## src/rtl/dm_pkg.sv

```systemverilog
// Shared types for the data-memory store path.
// Width encodings and the store-buffer entry layout.
package dm_pkg;

  localparam logic [1:0] W_WORD = 2'd0;
  localparam logic [1:0] W_HALF = 2'd1;
  localparam logic [1:0] W_BYTE = 2'd2;

  typedef struct packed {
    logic [29:0] waddr;
    logic [31:0] data;
    logic [3:0]  byteen;
    logic [31:0] pc;
  } sb_entry_t;

endpackage

```

## src/rtl/store_align.sv

```systemverilog
// Width/offset decode to byte enables and lane-aligned data.
// Shared by the store buffer and the load extension unit.
module store_align
  import dm_pkg::*;
(
  input  logic [1:0]  offset,
  input  logic [1:0]  width,
  input  logic [31:0] data,
  output logic [3:0]  byteen,
  output logic [31:0] lane_data,
  output logic        misalign
);

  always_comb begin
    byteen    = '0;
    lane_data = '0;
    misalign  = 1'b0;
    unique case (1'b1)
      (width == W_WORD): begin
        misalign  = (offset != 2'b00);
        byteen    = 4'b1111;
        lane_data = data;
      end
      (width == W_HALF): begin
        misalign  = offset[0];
        byteen    = 4'b0011 << offset;
        lane_data = {16'b0, data[15:0]} << {offset[1], 4'b0};
      end
      (width == W_BYTE): begin
        byteen    = 4'b0001 << offset;
        lane_data = {24'b0, data[7:0]} << {offset, 3'b0};
      end
      default: misalign = 1'b1;
    endcase
    if (misalign) begin
      byteen    = '0;
      lane_data = '0;
    end
  end

endmodule

```

## src/rtl/dm_store_buffer.sv

```systemverilog
// Coalescing store buffer between MEM stores and data memory,
// with per-byte store-to-load forwarding.
module dm_store_buffer
  import dm_pkg::*;
#(
  parameter int DEPTH = 4,
  parameter int CNT_W = 3
) (
  input  logic        clk,
  input  logic        reset,
  input  logic        st_valid,
  output logic        st_ready,
  input  logic [31:0] st_addr,
  input  logic [1:0]  st_width,
  input  logic [31:0] st_data,
  input  logic [31:0] st_pc,
  output logic        st_misalign,
  input  logic [31:0] ld_addr,
  output logic [3:0]  ld_fwd_mask,
  output logic [31:0] ld_fwd_data,
  output logic        dm_we,
  input  logic        dm_ready,
  output logic [31:0] dm_addr,
  output logic [31:0] dm_wdata,
  output logic [3:0]  dm_byteen,
  output logic [31:0] dm_pc,
  output logic        empty
);

  localparam int PW = $clog2(DEPTH);

  sb_entry_t        ent [DEPTH];
  logic [DEPTH-1:0] vld;
  logic [PW-1:0]    head;
  logic [PW-1:0]    tail;
  logic [PW-1:0]    last;
  logic [CNT_W-1:0] count;

  logic [3:0]  a_be;
  logic [31:0] a_data;
  logic        a_mis;

  logic      pop;
  logic      coal;
  logic      accept;
  logic      push;
  logic      merge;
  sb_entry_t merged;
  logic      unused;

  store_align u_align (
    .offset    (st_addr[1:0]),
    .width     (st_width),
    .data      (st_data),
    .byteen    (a_be),
    .lane_data (a_data),
    .misalign  (a_mis)
  );

  assign unused = ^ld_addr[1:0];

  assign last        = tail - PW'(1);
  assign st_misalign = st_valid && a_mis;
  assign dm_we       = (count != '0);
  assign empty       = (count == '0);
  assign pop         = dm_we && dm_ready;

  // Never merge into a head that leaves this cycle.
  assign coal = (count != '0)
             && (ent[last].waddr == st_addr[31:2])
             && !((count == CNT_W'(1)) && pop);

  assign st_ready = coal || (count < CNT_W'(DEPTH));
  assign accept   = st_valid && !a_mis && st_ready;
  assign push     = accept && !coal;
  assign merge    = accept && coal;

  assign dm_addr   = dm_we ? {ent[head].waddr, 2'b00} : '0;
  assign dm_wdata  = dm_we ? ent[head].data : '0;
  assign dm_byteen = dm_we ? ent[head].byteen : '0;
  assign dm_pc     = dm_we ? ent[head].pc : '0;

  always_comb begin
    merged        = ent[last];
    merged.byteen = ent[last].byteen | a_be;
    merged.pc     = st_pc;
    for (int l = 0; l < 4; l++) begin
      if (a_be[l]) begin
        merged.data[8*l +: 8] = a_data[8*l +: 8];
      end
    end
  end

  always_ff @(posedge clk or negedge reset) begin
    if (!reset) begin
      head  <= '0;
      tail  <= '0;
      count <= '0;
      vld   <= '0;
    end else begin
      if (pop) begin
        head      <= head + PW'(1);
        vld[head] <= 1'b0;
      end
      if (push) begin
        tail      <= tail + PW'(1);
        vld[tail] <= 1'b1;
      end
      case ({push, pop})
        2'b10:   count <= count + CNT_W'(1);
        2'b01:   count <= count - CNT_W'(1);
        default: count <= count;
      endcase
    end
  end

  always_ff @(posedge clk) begin
    if (push) begin
      ent[tail] <= '{waddr:  st_addr[31:2],
                     data:   a_data,
                     byteen: a_be,
                     pc:     st_pc};
    end else if (merge) begin
      ent[last] <= merged;
    end
  end

  // Walk oldest to youngest so younger bytes override older ones.
  always_comb begin
    logic [PW-1:0] idx;
    idx         = head;
    ld_fwd_mask = '0;
    ld_fwd_data = '0;
    for (int i = 0; i < DEPTH; i++) begin
      idx = head + PW'(i);
      if (vld[idx] && (ent[idx].waddr == ld_addr[31:2])) begin
        for (int l = 0; l < 4; l++) begin
          if (ent[idx].byteen[l]) begin
            ld_fwd_mask[l]         = 1'b1;
            ld_fwd_data[8*l +: 8]  = ent[idx].data[8*l +: 8];
          end
        end
      end
    end
  end

endmodule

```

## config.mk

```make
export PLATFORM = ihp-sg13g2
export DESIGN_NAME = dm_store_buffer
export DESIGN_NICKNAME = d
export VERILOG_FILES = /design/src/rtl/dm_pkg.sv /design/src/rtl/store_align.sv /design/src/rtl/dm_store_buffer.sv
export SDC_FILE = /design/constraint.sdc
export NUM_CORES = 1
export LEC_CHECK = 0
export BUFFER_PORTS_ARGS = -buffer_cell sg13g2_buf_2
export CELL_PAD_IN_SITES_DETAIL_PLACEMENT = 0
export CELL_PAD_IN_SITES_GLOBAL_PLACEMENT = 2
export CORE_AREA = 18 18 361 398
export CTS_BUF_LIST = sg13g2_buf_8
export DETAILED_ROUTE_END_ITERATION = 8
export DIE_AREA = 0 0 379 416
export PLACE_DENSITY_LB_ADDON = 0.1
export SLEW_MARGIN = 5
export SYNTH_ARGS = -nofsm -noshare
export SYNTH_HDL_FRONTEND = slang
export SYNTH_SLANG_ARGS = --single-unit
```

## constraint.sdc

```tcl
create_clock -name clk -period 2.6 [get_ports clk]
set_clock_uncertainty 0.05 [all_clocks]
set_input_delay 0.39 -clock clk [delete_from_list [all_inputs] [get_ports clk]]
set_output_delay 0.39 -clock clk [all_outputs]
set_load 0.01 [all_outputs]
```

# [Yosys cells after proc, flatten, opt, wreduce, memory -nomap -nowiden]
# Memories as Yosys holds them, arrays and structs flattened.
# Index checks and enable logic that the tools add are counted.
[classes] add_sub_neg=7 magnitude_cmp=8 eq_ne=10 shift=4 n_mux=76 bitwise_logic=4 n_reduce_logical=25
[ops] operator="two-way mux 32 bit" count=8
[ops] operator="two-way mux 8 bit" count=20
[ops] operator="== test 30 bit" count=5
[ops] operator="two-way mux 98 bit" count=1
[ops] operator="OR reduction 98 bit" count=1
[ops] operator="one-hot mux 32 bit (3 select lines)" count=1
[ops] operator="two-way mux 4 bit" count=8
[ops] operator="left shift 16 x 5 -> 32 bit" count=1
[ops] operator="left shift 8 x 5 -> 32 bit" count=1
[ops] operator="two-way mux 1 bit" count=28
[ops] operator="logical AND 1 bit" count=15
[ops] operator="less-than comparator 2 x 3 -> 1 bit, second input constant" count=5
[ops] operator="one-hot mux 4 bit (3 select lines)" count=1
[ops] operator="binary-select mux 1 bit (select 2 bit)" count=4
[ops] operator="OR 4 bit" count=2
[ops] operator="one-hot mux 3 bit (2 select lines)" count=1
[ops] operator="adder 2 x 1 -> 2 bit, second input constant" count=2
[ops] operator="adder 2 bit, second input constant" count=2
[ops] operator="AND 4 bit" count=1
[ops] operator="demux 1 bit (select 2 bit)" count=2
[ops] operator="== test 2 x 1 -> 1 bit, second input constant" count=2
[ops] operator="== test 2 bit, second input constant" count=2
[ops] operator="greater-or-equal comparator 2 x 1 -> 1 bit, second input constant" count=2
[ops] operator="inverter 4 bit" count=1
[ops] operator="other kinds (15)" count=18
[word_totals] regBits=11 mem_bits_rw=392 in_bits=134 out_inout_bits=140 wordCells=139 memories=1
[memory_table] name="ent" depth=4 width=98 read_ports=5 rd_clocked_by_memory_dff=0 write_ports=1 line_no="dm_store_buffer.sv:32" source="sb_entry_t ent [DEPTH];"

# [Longest topological paths before layout]
# Gate-level depths: netlist of run 1.
[depth] ltp_word=13 ltp_mapped=16 depth_no_buf=9

# [Hierarchy]
# A second synthesis of run 1 with hierarchy kept.
[unflattened] hier_cells=2985 area_unflattened_um2=54431.5
[modules_own_cells] mod="dm_store_buffer" n_inst=1 cells_per_inst=2849 area_each_um2=53011.1
[modules_own_cells] mod="store_align" n_inst=1 cells_per_inst=136 area_each_um2=1420.4

# [Worst setup path after synthesis of run 1]
# Ideal clock, no wire load.
[synth_path] kind="register to output" startpoint="register head[1]" endpoint="output ld_fwd_mask[0]" t_arrival_ns=1.798 required_ns=2.160 slack_ns=0.362 stages_incl_launch_ff=15 n_path_buf=6 path_cell_list="dfrbpq_1 buf_16 buf_16 buf_8 buf_16 mux2_1 mux2_1 xnor2_1 nor4_1 nand4_1 nor4_2 buf_8 buf_8 a221oi_1 o21ai_1"
[synth_via] elab_chain_len=10
[synth_lines] item="from (decl)" line_no="dm_store_buffer.sv:34" source="logic [PW-1:0] head;"
[synth_lines] item="from (signal assigned)" line_no="dm_store_buffer.sv:102" source="head <= head + PW'(1);"
[synth_lines] item="branches (longest 9 deep; another with memory read (4 x 98 bit))"
[synth_lines] item="two-way mux 4 bit (*)" line_no="dm_store_buffer.sv:136" source="if (vld[idx] && (ent[idx].waddr == ld_addr[31:2])) begin"
[synth_lines] item="to (decl)" line_no="dm_store_buffer.sv:19" source="output logic [3:0] ld_fwd_mask,"
# Every way passes the cells marked *. The select of a mux whose other input is x is not followed.

# [Worst setup path after layout of run 1]
[layout_path] startpoint="register head[1]" endpoint="output ld_fwd_data[2]"
[layout_via] elab_chain_len=10
[layout_lines] item="branches (longest 9 deep; another with memory read (4 x 98 bit))"
[layout_lines] item="two-way mux 32 bit (*)" line_no="dm_store_buffer.sv:136"
[layout_lines] item="to (decl)" line_no="dm_store_buffer.sv:20" source="output logic [31:0] ld_fwd_data,"
# Marked as above.

==> results.py, run 1 <==
metrics = {
    "placement": {
        "place.gp.congestion": 0.546,
        "port_buffers": 269,
        "post_dp_cell_area_sq_um": 63100,
        "dp.cells": 3920,
        "hpwl_mm": 117,
    },
    "clocking": {
        "cts_tree": "done",
        "cts_buffers": 61,
        "clkSinkCount": 403,
        "clock_path_buffers": 3,
        "h-tree-depth": 3,
        "clockRootBuffer": "buf_8",
        "clkTransAtPathRegs_ns": 0.04,
        "clk_latency_ns": 0.35,
    },
    "timing": {
        "slew_viol_final": 0,
        "setup_viol": 36,
        "worst-slew-pin-transition_ns": 0.506,
        "fmax_ghz": 0.312,
        "drv_fanout": 0,
        "fin_crit_sh_pct": 123,
        "finalCriticalPeriod_ns": 3.20,
        "setup_ws_ns": -0.603,
        "hold_viol": 0,
        "rsz0062_at_grt": "yes",
        "relSlewSlack_pct": 79.8,
    },
    "floorplan": {
        "rows": 100,
        "fp.dieH_um": 416,
        "die_width_um": 379,
        "initial_core_util_pct": 42.5,
        "tap_cells": 0,
        "io_pins": 274,
        "core-area_sq_um": 130000,
        "dieArea_sq_um": 158000,
    },
    "pwr": {
        "power_density_nw_per_um2": 550,
        "peakVddDrop_mv": 11.9,
        "leakage_nw": 4330,
    },
    "synth": {
        "yosysWarnings": 1,
        "synth_ff_type": "dfrbpq_1",
        "syn_avg_cell_area_sq_um": 18.2,
        "syn_area_sq_um": 55100,
        "synth_seq_area_share_pct": 35.8,
        "ys_ff_latch": 403,
        "synthDistinctLibCells": 43,
        "syn_inst": 3035,
    },
    "critical_path": {
        "worstPathMaxFanout": 8,
        "cp_slowest_cell": "nand4_1",
        "crit_chain": "buf_8, buf_1, mux2_1, buf_1, a21oi_1, nand3_1, o21ai_1, nand4_1, buf_4, nor4_2, buf_8, buf_16, a21oi_2, o21ai_1, a22oi_1, buf_2",
        "path_class": "flip-flop to primary output",
        "start_kind": "flip-flop",
        "max_stage_delay_ns": 0.29,
        "end_kind": "primary output",
        "critPathArrivalTime_ns": 2.76,
        "required_ns": 2.16,
    },
    "final_layout": {
        "multi_input_area_sq_um": 30100,
        "nets": 4222,
        "layout_commonest_cell": "mux2_1",
        "antenna_cells": 0,
        "drive_gt1_share_pct": 19.2,
        "mostFrequentLayoutCells": "598 x mux2_1, 443 x buf_1, 401 x dfrbpq_1, 392 x tiehi, 363 x buf_2",
        "final_cell_area_sq_um": 68200,
        "fin_cells": 4098,
        "ff_latch_area_sq_um": 19700,
        "syn_to_final_growth_pct": 23.8,
        "fill_cells": 7257,
    },
    "route": {
        "wire_per_inst_um": 35.1,
        "drc_errors": 0,
        "dr_total_vias": 25800,
        "routed_wl_mm": 144,
        "postRouteAntennaNets": 0,
        "drt_iter0_markers": 1573,
        "drt_first_pass_iters": 5,
        "viasPerCell": 6.28,
    },
    "global_routing": {
        "grt_max_degree": 9,
        "grt_pass1_vias": 26100,
        "grt-ovfl-total": 0,
        "antenna_found_initial": 1,
        "grt_pass1_wl_mm": 207,
        "track_usage_pct": 11.4,
    },
    "outcome": {
        "outcome": "complete, but fails checks",
        "violations": "setup timing",
    },
    "run": {
        "drv_cap": 0,
    },
    "min_path": {
        "hold_path.class": "input port to flip-flop",
    },
}
layer usage:
| metal | global-route usage, % | share of wire, % | routed length [um] |
|---|---|---|---|
| Metal3 | 17.5 | 42 | 60800 |
| Metal2 | 28.8 | 53 | 76200 |
| Metal4 | 0.601 | 4.6 | 6590 |
| Metal5 | 0 | 0.040 | 58 |
cell families (layout without fill, tap and decap cells):
kind of cell | count (synthesis) | in the layout | share of synthesized area, %
multiplexers | 739 | 739 | 28.6
other | 2 | 394 | 0.0264
AND/OR/NAND/NOR | 774 | 774 | 12.9
buffers and inverters | 492 | 1163 | 10.3
flip-flops | 403 | 403 | 35.8
AO/OA/AOI/OAI | 509 | 509 | 9.25
XOR/XNOR | 116 | 116 | 3.06
metrics by stage:
step / worst slack [ns] / TNS, ns / util, % / power, mW / hold slack, ns
3_3_place_gp: -0.357 / -15.81 / 48.7 / 32.6 / 0.258
2_1_floorplan: 0.362 / 0 / - / 26.7 / 0.237
4_1_cts: -0.682 / -23.16 / 50.5 / 36.9 / 0.148
6_report: -0.603 / -19.52 / 52.7 / 37.5 / 0.191
5_1_grt: -0.825 / -53.92 / 52.7 / 39.6 / 0.107
3_5_place_dp: -0.476 / -17.36 / 48.7 / 32.9 / 0.260
critical path: cells and delay by family (launching register included):
kind / cells / cell delay [ns]
buffers and inverters: 7 / 0.89
AND/OR/NAND/NOR: 3 / 0.58
AO/OA/AOI/OAI: 5 / 0.50
flip-flops: 1 / 0.21
multiplexers: 1 / 0.21
state kept, by name, indices dropped and copies added (netlist names):
register and cells:
count 3, tail 2, vld 4, head 2
ent 392
Yosys cell counts, types with 17 or more instances:
cell type / number / area share (%)
buf_16: 17 / 1.4
xnor2_1: 98 / 2.6
nand4_1: 51 / 1.0
buf_2: 96 / 1.6
xor2_1: 18 / 0.47
buf_8: 64 / 2.7
dfrbpq_1: 403 / 36
nand3b_1: 37 / 0.85
buf_1: 206 / 2.7
nor3_1: 32 / 0.53
a22oi_1: 85 / 1.7
a221oi_1: 24 / 0.63
nor2b_1: 47 / 0.77
mux4_1: 116 / 8.0
nor2_1: 143 / 1.9
a21oi_1: 236 / 3.9
mux2_1: 607 / 20
nand2_1: 109 / 1.4
o21ai_1: 113 / 1.9
and2_1: 162 / 2.7
nor4_1: 23 / 0.45
buf_4: 49 / 1.3
a21o_1: 46 / 1.1
or2_1: 19 / 0.31
nand3_1: 97 / 1.6
inv_1: 58 / 0.57
final cells by class:
class	instances	share of cell area [%]
multi-input combinational	2138	44.1
clock buffer	66	2.28
inverter	60	0.495
timing repair buffer	1030	19.9
clock inverter	7	0.0638
sequential	403	28.9
tie	394	4.19
final timing paths:
path / start / endpoint / slack (ns) / cells after the start
max in group asynchronous: reset / vld[3]$_DFF_PN0_ / 2.00 / 2
setup reg to reg: tail[1]$_DFFE_PN0P_ / ent[3][42]$_DFFE_PP_ / 0.03 / 17
min in group asynchronous: reset / count[2]$_DFFE_PN0P_ / 0.22 / 1
hold reg to reg: ent[0][20]$_DFFE_PP_ / ent[0][20]$_DFFE_PP_ / 0.27 / 1
hold / removal: st_addr[2] / ent[0][68]$_DFFE_PP_ / 0.19 / 3
setup / recovery: head[1]$_DFFE_PN0P_ / ld_fwd_data[2] / -0.60 / 16
power by group:
| part | internal, mW | switching [mW] |
|---|---|---|
| combinational | 10.8 | 9.05 |
| clock | 1.88 | 1.68 |
| sequential | 12.4 | 1.67 |
| total | 25.1 | 12.4 |
timing repair:
| item | 4_1_cts | 5_1_grt |
|---|---|---|
| resized for setup | 77 | 214 |
| pin swaps | 42 | 79 |
| setup endpoints to repair | 222 | 390 |
| setup buffers | 28 | 80 |
| endpoints found under the hold margin | 0 | 0 |
| hold buffers | 0 | 0 |
(Power assumes the default switching activity.)
==> inputs of run 2 (changes only) <==
Settings changed: SETUP_SLACK_MARGIN set to 0.4.
==> run 2 against run 1 <==
Effect of this change: the run still ends with setup timing unresolved; register-to-register slack got worse by 0.16 ns; hold slack better by 0.0093 ns; die area stayed put; first-iteration DRC count rose by 6.5%; global-route usage is 0.084 points higher; flip-flop and latch count did not move; utilization increased by 1.0 points; via count grew 1.3%; largest cell class unchanged; largest power group unchanged; highest routed layer unchanged.
==> results.py, run 2 (synthesis results as in run 1) <==
metrics = {
    "timing": {
        "relSlewSlack_pct": 80.8,
        "fmax_ghz": 0.314,
        "setup_viol": 426,
        "worst-slew-pin-transition_ns": 0.481,
        "setup_tns_ns": -51.22,
        "rsz0062_at_grt": "yes",
        "hold_viol": 0,
        "drv_fanout": 0,
        "finalCriticalPeriod_ns": 3.19,
        "setup_ws_ns": -0.587,
        "fin_crit_sh_pct": 123,
        "slew_viol_final": 0,
    },
    "run": {
        "drv_cap": 0,
    },
    "critical_path": {
        "critPathTopFamily": "buffers and inverters",
        "critPathLaunch": "head[1]$_DFFE_PN0P_",
        "max_stage_delay_ns": 0.28,
        "cp_slowest_cell": "mux4_1",
        "r2r-end": "ent[2][10]$_DFFE_PP_",
        "ff2ff_path_depth": 17,
        "critPathArrivalTime_ns": 2.75,
        "worstPathMaxFanout": 8,
        "crit_top_cell": "buf_2",
        "crit_cells": 16,
        "rrSetupSlack_ns": -0.13,
        "required_ns": 2.16,
        "path_class": "flip-flop to primary output",
        "start_kind": "flip-flop",
        "end_kind": "primary output",
        "path_buf_inv": 7,
        "r2r_start": "tail[1]$_DFFE_PN0P_",
        "cp-endpoint": "ld_fwd_data[23]",
        "crit_chain": "buf_8, buf_16, buf_2, mux4_1, xnor2_1, o21ai_1, nor4_2, buf_2, nand4_1, buf_4, nor4_1, a21o_2, buf_8, a21oi_1, a22oi_1, buf_2",
    },
    "pwr": {
        "p_comb_share_pct": 54.3,
        "leakage_nw": 4280,
        "peakVddDrop_mv": 17.5,
        "switching_share_pct": 32.9,
        "p_sw_mw": 12.7,
        "power_density_nw_per_um2": 556,
        "p_int_mw": 25.9,
        "seq_power_share_pct": 36.5,
        "power.clock.fraction_pct": 9.2,
    },
    "clocking": {
        "clkTransAtPathRegs_ns": 0.04,
        "cts_hold_buf": 0,
        "cts_tree": "done",
        "clk_latency_ns": 0.35,
        "clockRootBuffer": "buf_8",
        "clock_path_buffers": 3,
        "cts_buffers": 60,
        "h-tree-depth": 3,
        "clkSinkCount": 403,
    },
    "route": {
        "viasPerCell": 6.32,
        "dr_total_vias": 26100,
        "drt_first_pass_iters": 5,
        "wire_per_inst_um": 35.2,
        "drt_iter0_markers": 1675,
        "postRouteAntennaNets": 0,
        "routed_wl_mm": 145,
        "drc_errors": 0,
    },
    "global_routing": {
        "grt_pass1_vias": 26500,
        "grt-ovfl-total": 0,
        "grt_pass1_wl_mm": 209,
        "grt_max_degree": 9,
        "antenna_found_initial": 1,
        "track_usage_pct": 11.5,
    },
    "min_path": {
        "hold_path.class": "input port to asynchronous set/reset pin",
    },
    "final_layout": {
        "layout_commonest_cell": "mux2_1",
        "final_cell_area_sq_um": 69500,
        "mostFrequentLayoutCells": "596 x mux2_1, 412 x buf_1, 400 x dfrbpq_1, 392 x tiehi, 362 x buf_2",
        "largest_reg_flops": 392,
        "drive_gt1_share_pct": 21.4,
        "antenna_cells": 0,
        "fill_cells": 7163,
        "syn_to_final_growth_pct": 26.2,
        "top_regs": "ent: 392 flops, vld: 4 flops, count: 3 flops",
        "nets": 4254,
        "regMostFlops": "ent",
    },
    "floorplan": {
        "initial_core_util_pct": 42.5,
        "dieArea_sq_um": 158000,
        "io_pins": 274,
        "tap_cells": 0,
        "die_width_um": 379,
        "core-area_sq_um": 130000,
        "rows": 100,
        "fp.dieH_um": 416,
    },
    "placement": {
        "port_buffers": 269,
        "place.gp.congestion": 0.523,
        "post_dp_cell_area_sq_um": 62900,
        "hpwl_mm": 117,
    },
    "outcome": {
        "outcome": "complete, but fails checks",
        "violations": "setup timing",
    },
}
-- run 2: power by group through the flow --
stage,Combinational [mW],Clock [mW],Sequential [mW]
6_report,21.0,3.55,14.1
2_1_floorplan,13.5,0,13.2
3_5_place_dp,18.8,0,14.2
5_1_grt,22.5,3.81,14.4
3_3_place_gp,18.7,0,14.0
4_1_cts,20.0,3.57,14.1
-- run 2: worst min path at each step --
| stage | from | endpoint | slack (ns) | cells past startpoint |
|---|---|---|---|---|
| floorplan | vld[2]$_DFF_PN0_ | vld[2]$_DFF_PN0_ | 0.24 | 2 |
| global placement | ent[1][31]$_DFFE_PP_ | ent[1][31]$_DFFE_PP_ | 0.26 | 1 |
| detailed placement | ent[0][10]$_DFFE_PP_ | ent[0][10]$_DFFE_PP_ | 0.26 | 1 |
| CTS | st_pc[7] | ent[2][7]$_DFFE_PP_ | 0.14 | 2 |
| global route | st_pc[7] | ent[0][7]$_DFFE_PP_ | 0.11 | 2 |
| finish | reset | count[2]$_DFFE_PN0P_ | 0.20 | 1 |
-- run 2: metrics by stage --
step	power, mW	setup WS [ns]	instances	hold WS (ns)	utilization [%]
final	38.6	-0.587	4125	0.200	53.7
after global routing	40.7	-0.800	4125	0.111	53.7
after CTS	37.7	-0.625	4056	0.145	51.7
after detailed placement	33.0	-0.532	3926	0.259	48.5
after global placement	32.7	-0.360	3925	0.258	48.5
after floorplan	26.7	0.401	3427	0.237	-
-- run 2: worst reg2reg max path, delay by kind of cell (launching register included) --
family | cells | stage delay, ns
muxes | 3 | 0.55
DFF | 1 | 0.23
buffers and inverters | 9 | 0.93
and+or+nand+nor | 4 | 0.70
xor gates and xnor gates | 1 | 0.14
-- run 2: final cells by class --
class / count / area, sq um / share of cell area [%]
Clock buffer: 66 / 1560 / 2.24
Clock inverter: 1 / 7.26 / 0.0104
Inverter: 60 / 336 / 0.483
Multi-Input combinational cell: 2138 / 30200 / 43.5
Sequential cell: 403 / 19700 / 28.4
Tie cell: 394 / 2860 / 4.11
Timing Repair Buffer: 1063 / 14800 / 21.3
-- run 2: per-layer routing --
metal	vias up	share of wire (%)	GRT usage (%)	wire [um]
Metal5	-	0.15	0.0518	221
Metal4	21	4.3	0.277	6320
Metal3	819	42	17.5	60800
Metal2	12200	54	29.5	77900
Metal1	13000	-	-	-
-- run 2: repair_timing --
action	in CTS	in global routing
pin swaps	59	66
setup endpoints to repair	514	507
setup buffers	63	69
resized for setup	249	242
hold endpoints to repair	0	0
==> inputs of run 3 (changes only) <==
Settings changed: RECOVER_POWER set to 50.
==> run 3 against run 2 <==
Effect of this change: the flow still finishes with violations (setup timing); routed wire length about the same; sequential share of layout area about the same; maximum frequency rose by 0.51%; flip-flop and latch count stayed put; highest routed layer unchanged; utilization down 0.053 points; largest power group unchanged; non-clock buffer count is the same; count of clock-buffer cells in the layout is the same; global-route usage unchanged; die area stayed put.
==> results.py, run 3 (synthesis results as in run 1) <==
metrics = {
    "outcome": {
        "outcome": "complete, but fails checks",
        "violations": "setup timing",
    },
    "pwr": {
        "leakage_nw": 4280,
        "power_density_nw_per_um2": 555,
        "peakVddDrop_mv": 17.8,
    },
    "global_routing": {
        "grt_pass1_wl_mm": 209,
        "antenna_found_initial": 1,
        "grt_max_degree": 9,
        "track_usage_pct": 11.5,
        "grt-ovfl-total": 0,
        "grt_pass1_vias": 26500,
    },
    "floorplan": {
        "fp.dieH_um": 416,
        "tap_cells": 0,
        "io_pins": 274,
        "dieArea_sq_um": 158000,
        "rows": 100,
        "core-area_sq_um": 130000,
        "die_width_um": 379,
        "initial_core_util_pct": 42.5,
    },
    "critical_path": {
        "critPathArrivalTime_ns": 2.73,
        "cp_slowest_cell": "mux4_1",
        "worstPathMaxFanout": 8,
        "crit_top_cell": "buf_2",
        "r2r-end": "ent[2][10]$_DFFE_PP_",
        "ff2ff_path_depth": 17,
        "max_stage_delay_ns": 0.28,
        "start_kind": "flip-flop",
        "rrSetupSlack_ns": -0.11,
        "end_kind": "primary output",
        "required_ns": 2.16,
        "path_buf_inv": 7,
        "critPathTopFamily": "buffers and inverters",
        "r2r_start": "tail[1]$_DFFE_PN0P_",
        "path_class": "flip-flop to primary output",
        "crit_chain": "buf_8, buf_16, buf_2, mux4_1, xnor2_1, o21ai_1, nor4_2, buf_2, nand4_1, buf_4, nor4_1, a21o_2, buf_8, a21oi_1, a22oi_1, buf_2",
    },
    "timing": {
        "finalCriticalPeriod_ns": 3.17,
        "setup_ws_ns": -0.571,
        "worst-slew-pin-transition_ns": 0.466,
        "slew_viol_final": 0,
        "hold_viol": 0,
        "rsz0062_at_grt": "yes",
        "fmax_ghz": 0.315,
        "setup_tns_ns": -43.18,
        "fin_crit_sh_pct": 122,
        "relSlewSlack_pct": 81.4,
        "setup_viol": 415,
        "drv_fanout": 0,
    },
    "clocking": {
        "cts_tree": "done",
        "clk_latency_ns": 0.34,
        "cts_buffers": 60,
        "clkSinkCount": 403,
        "h-tree-depth": 3,
        "clock_path_buffers": 3,
        "clockRootBuffer": "buf_8",
        "clkTransAtPathRegs_ns": 0.03,
        "cts_hold_buf": 0,
    },
    "final_layout": {
        "fill_cells": 7179,
        "largest_reg_flops": 392,
        "ff_latch_area_sq_um": 19700,
        "final_cell_area_sq_um": 69500,
        "drive_gt1_share_pct": 20.6,
        "regMostFlops": "ent",
        "mostFrequentLayoutCells": "596 x mux2_1, 442 x buf_1, 400 x dfrbpq_1, 392 x tiehi, 333 x buf_2",
        "antenna_cells": 0,
        "layout_commonest_cell": "mux2_1",
        "top_regs": "ent: 392 flops, vld: 4 flops, count: 3 flops",
        "syn_to_final_growth_pct": 26.1,
        "nets": 4254,
        "multi_input_area_sq_um": 30200,
    },
    "placement": {
        "hpwl_mm": 117,
        "place.gp.congestion": 0.523,
        "pre_cts_ws_ns": -0.532,
        "port_buffers": 269,
        "post_dp_cell_area_sq_um": 62900,
    },
    "min_path": {
        "hold_path.class": "input port to flip-flop",
        "min_path_cells": 3,
        "hp-start": "st_addr[2]",
        "whs_endpoint": "ent[0][68]$_DFFE_PP_",
    },
    "route": {
        "drc_errors": 0,
        "wire_per_inst_um": 35.2,
        "drt_first_pass_iters": 5,
        "viasPerCell": 6.32,
        "routed_wl_mm": 145,
        "dr_total_vias": 26100,
        "postRouteAntennaNets": 0,
        "drt_iter0_markers": 1642,
    },
    "run": {
        "drv_cap": 0,
    },
}
run 3: changes by cell type in the layout (fill, tap and decap cells not counted):
cell,before,now
nor3_2,11,10
nor3_1,23,24
buf_2,362,333
buf_1,412,442
inv_1,57,58
inv_2,3,2
buf_4,45,44
run 3: stage by stage:
stage          std cells  util, %  power (mW)  hold WS (ns)
5_1_grt             4125     53.6        40.6         0.111
4_1_cts             4056     51.7        37.7         0.145
6_report            4125     53.6        38.6         0.206
2_1_floorplan       3427        -        26.7         0.237
3_3_place_gp        3925     48.5        32.7         0.258
3_5_place_dp        3926     48.5        33.0         0.259
run 3: timing repair:
action	CTS	global route
setup endpoints to repair	514	507
gates resized for setup	249	242
cloned	0	0
pin swaps	59	66
setup buffers	63	69
run 3: worst max path at each step:
stage                              startpoint              end  slack (ns)  cells after the start
after floorplan                    ld_addr[2]  ld_fwd_data[15]        0.40                     13
after global placement    head[1]$_DFFE_PN0P_   ld_fwd_mask[3]       -0.36                     15
after detailed placement  head[1]$_DFFE_PN0P_  ld_fwd_data[29]       -0.53                     16
after CTS                 head[1]$_DFFE_PN0P_  ld_fwd_data[29]       -0.62                     18
after global routing      head[1]$_DFFE_PN0P_  ld_fwd_data[29]       -0.80                     17
final                     head[1]$_DFFE_PN0P_  ld_fwd_data[23]       -0.57                     16
run 3: power by group:
| group | total [mW] | internal (mW) | switching (mW) |
|---|---|---|---|
| logic | 20.9 | 11.6 | 9.35 |
| registers | 14.1 | 12.4 | 1.72 |
| clock network | 3.54 | 1.87 | 1.67 |
run 3: metal layers:
metal | vias to the layer above | track usage [%] | wire [um]
Metal5 | - | 0.0518 | 268
Metal4 | 22 | 0.277 | 6010
Metal1 | 13000 | - | -
Metal2 | 12200 | 29.5 | 78200
Metal3 | 826 | 17.5 | 60800
run 3: final cells by class:
type,count,area share (%)
clock buffers,66,2.24
multi-input cells,2138,43.5
flip-flops and latches,403,28.4
tie cells,394,4.12
repair buffers,1063,21.2
clock inverters,1,0.0104
inverters,60,0.481
run 3: worst register-to-register path, delay by kind of cell, from the launching register on:
family	cells	stage delay (ns)
and+or+nand+nor	4	0.67
DFF	1	0.23
muxes	3	0.54
buffers and inverters	9	0.98
xor gates and xnor gates	1	0.10
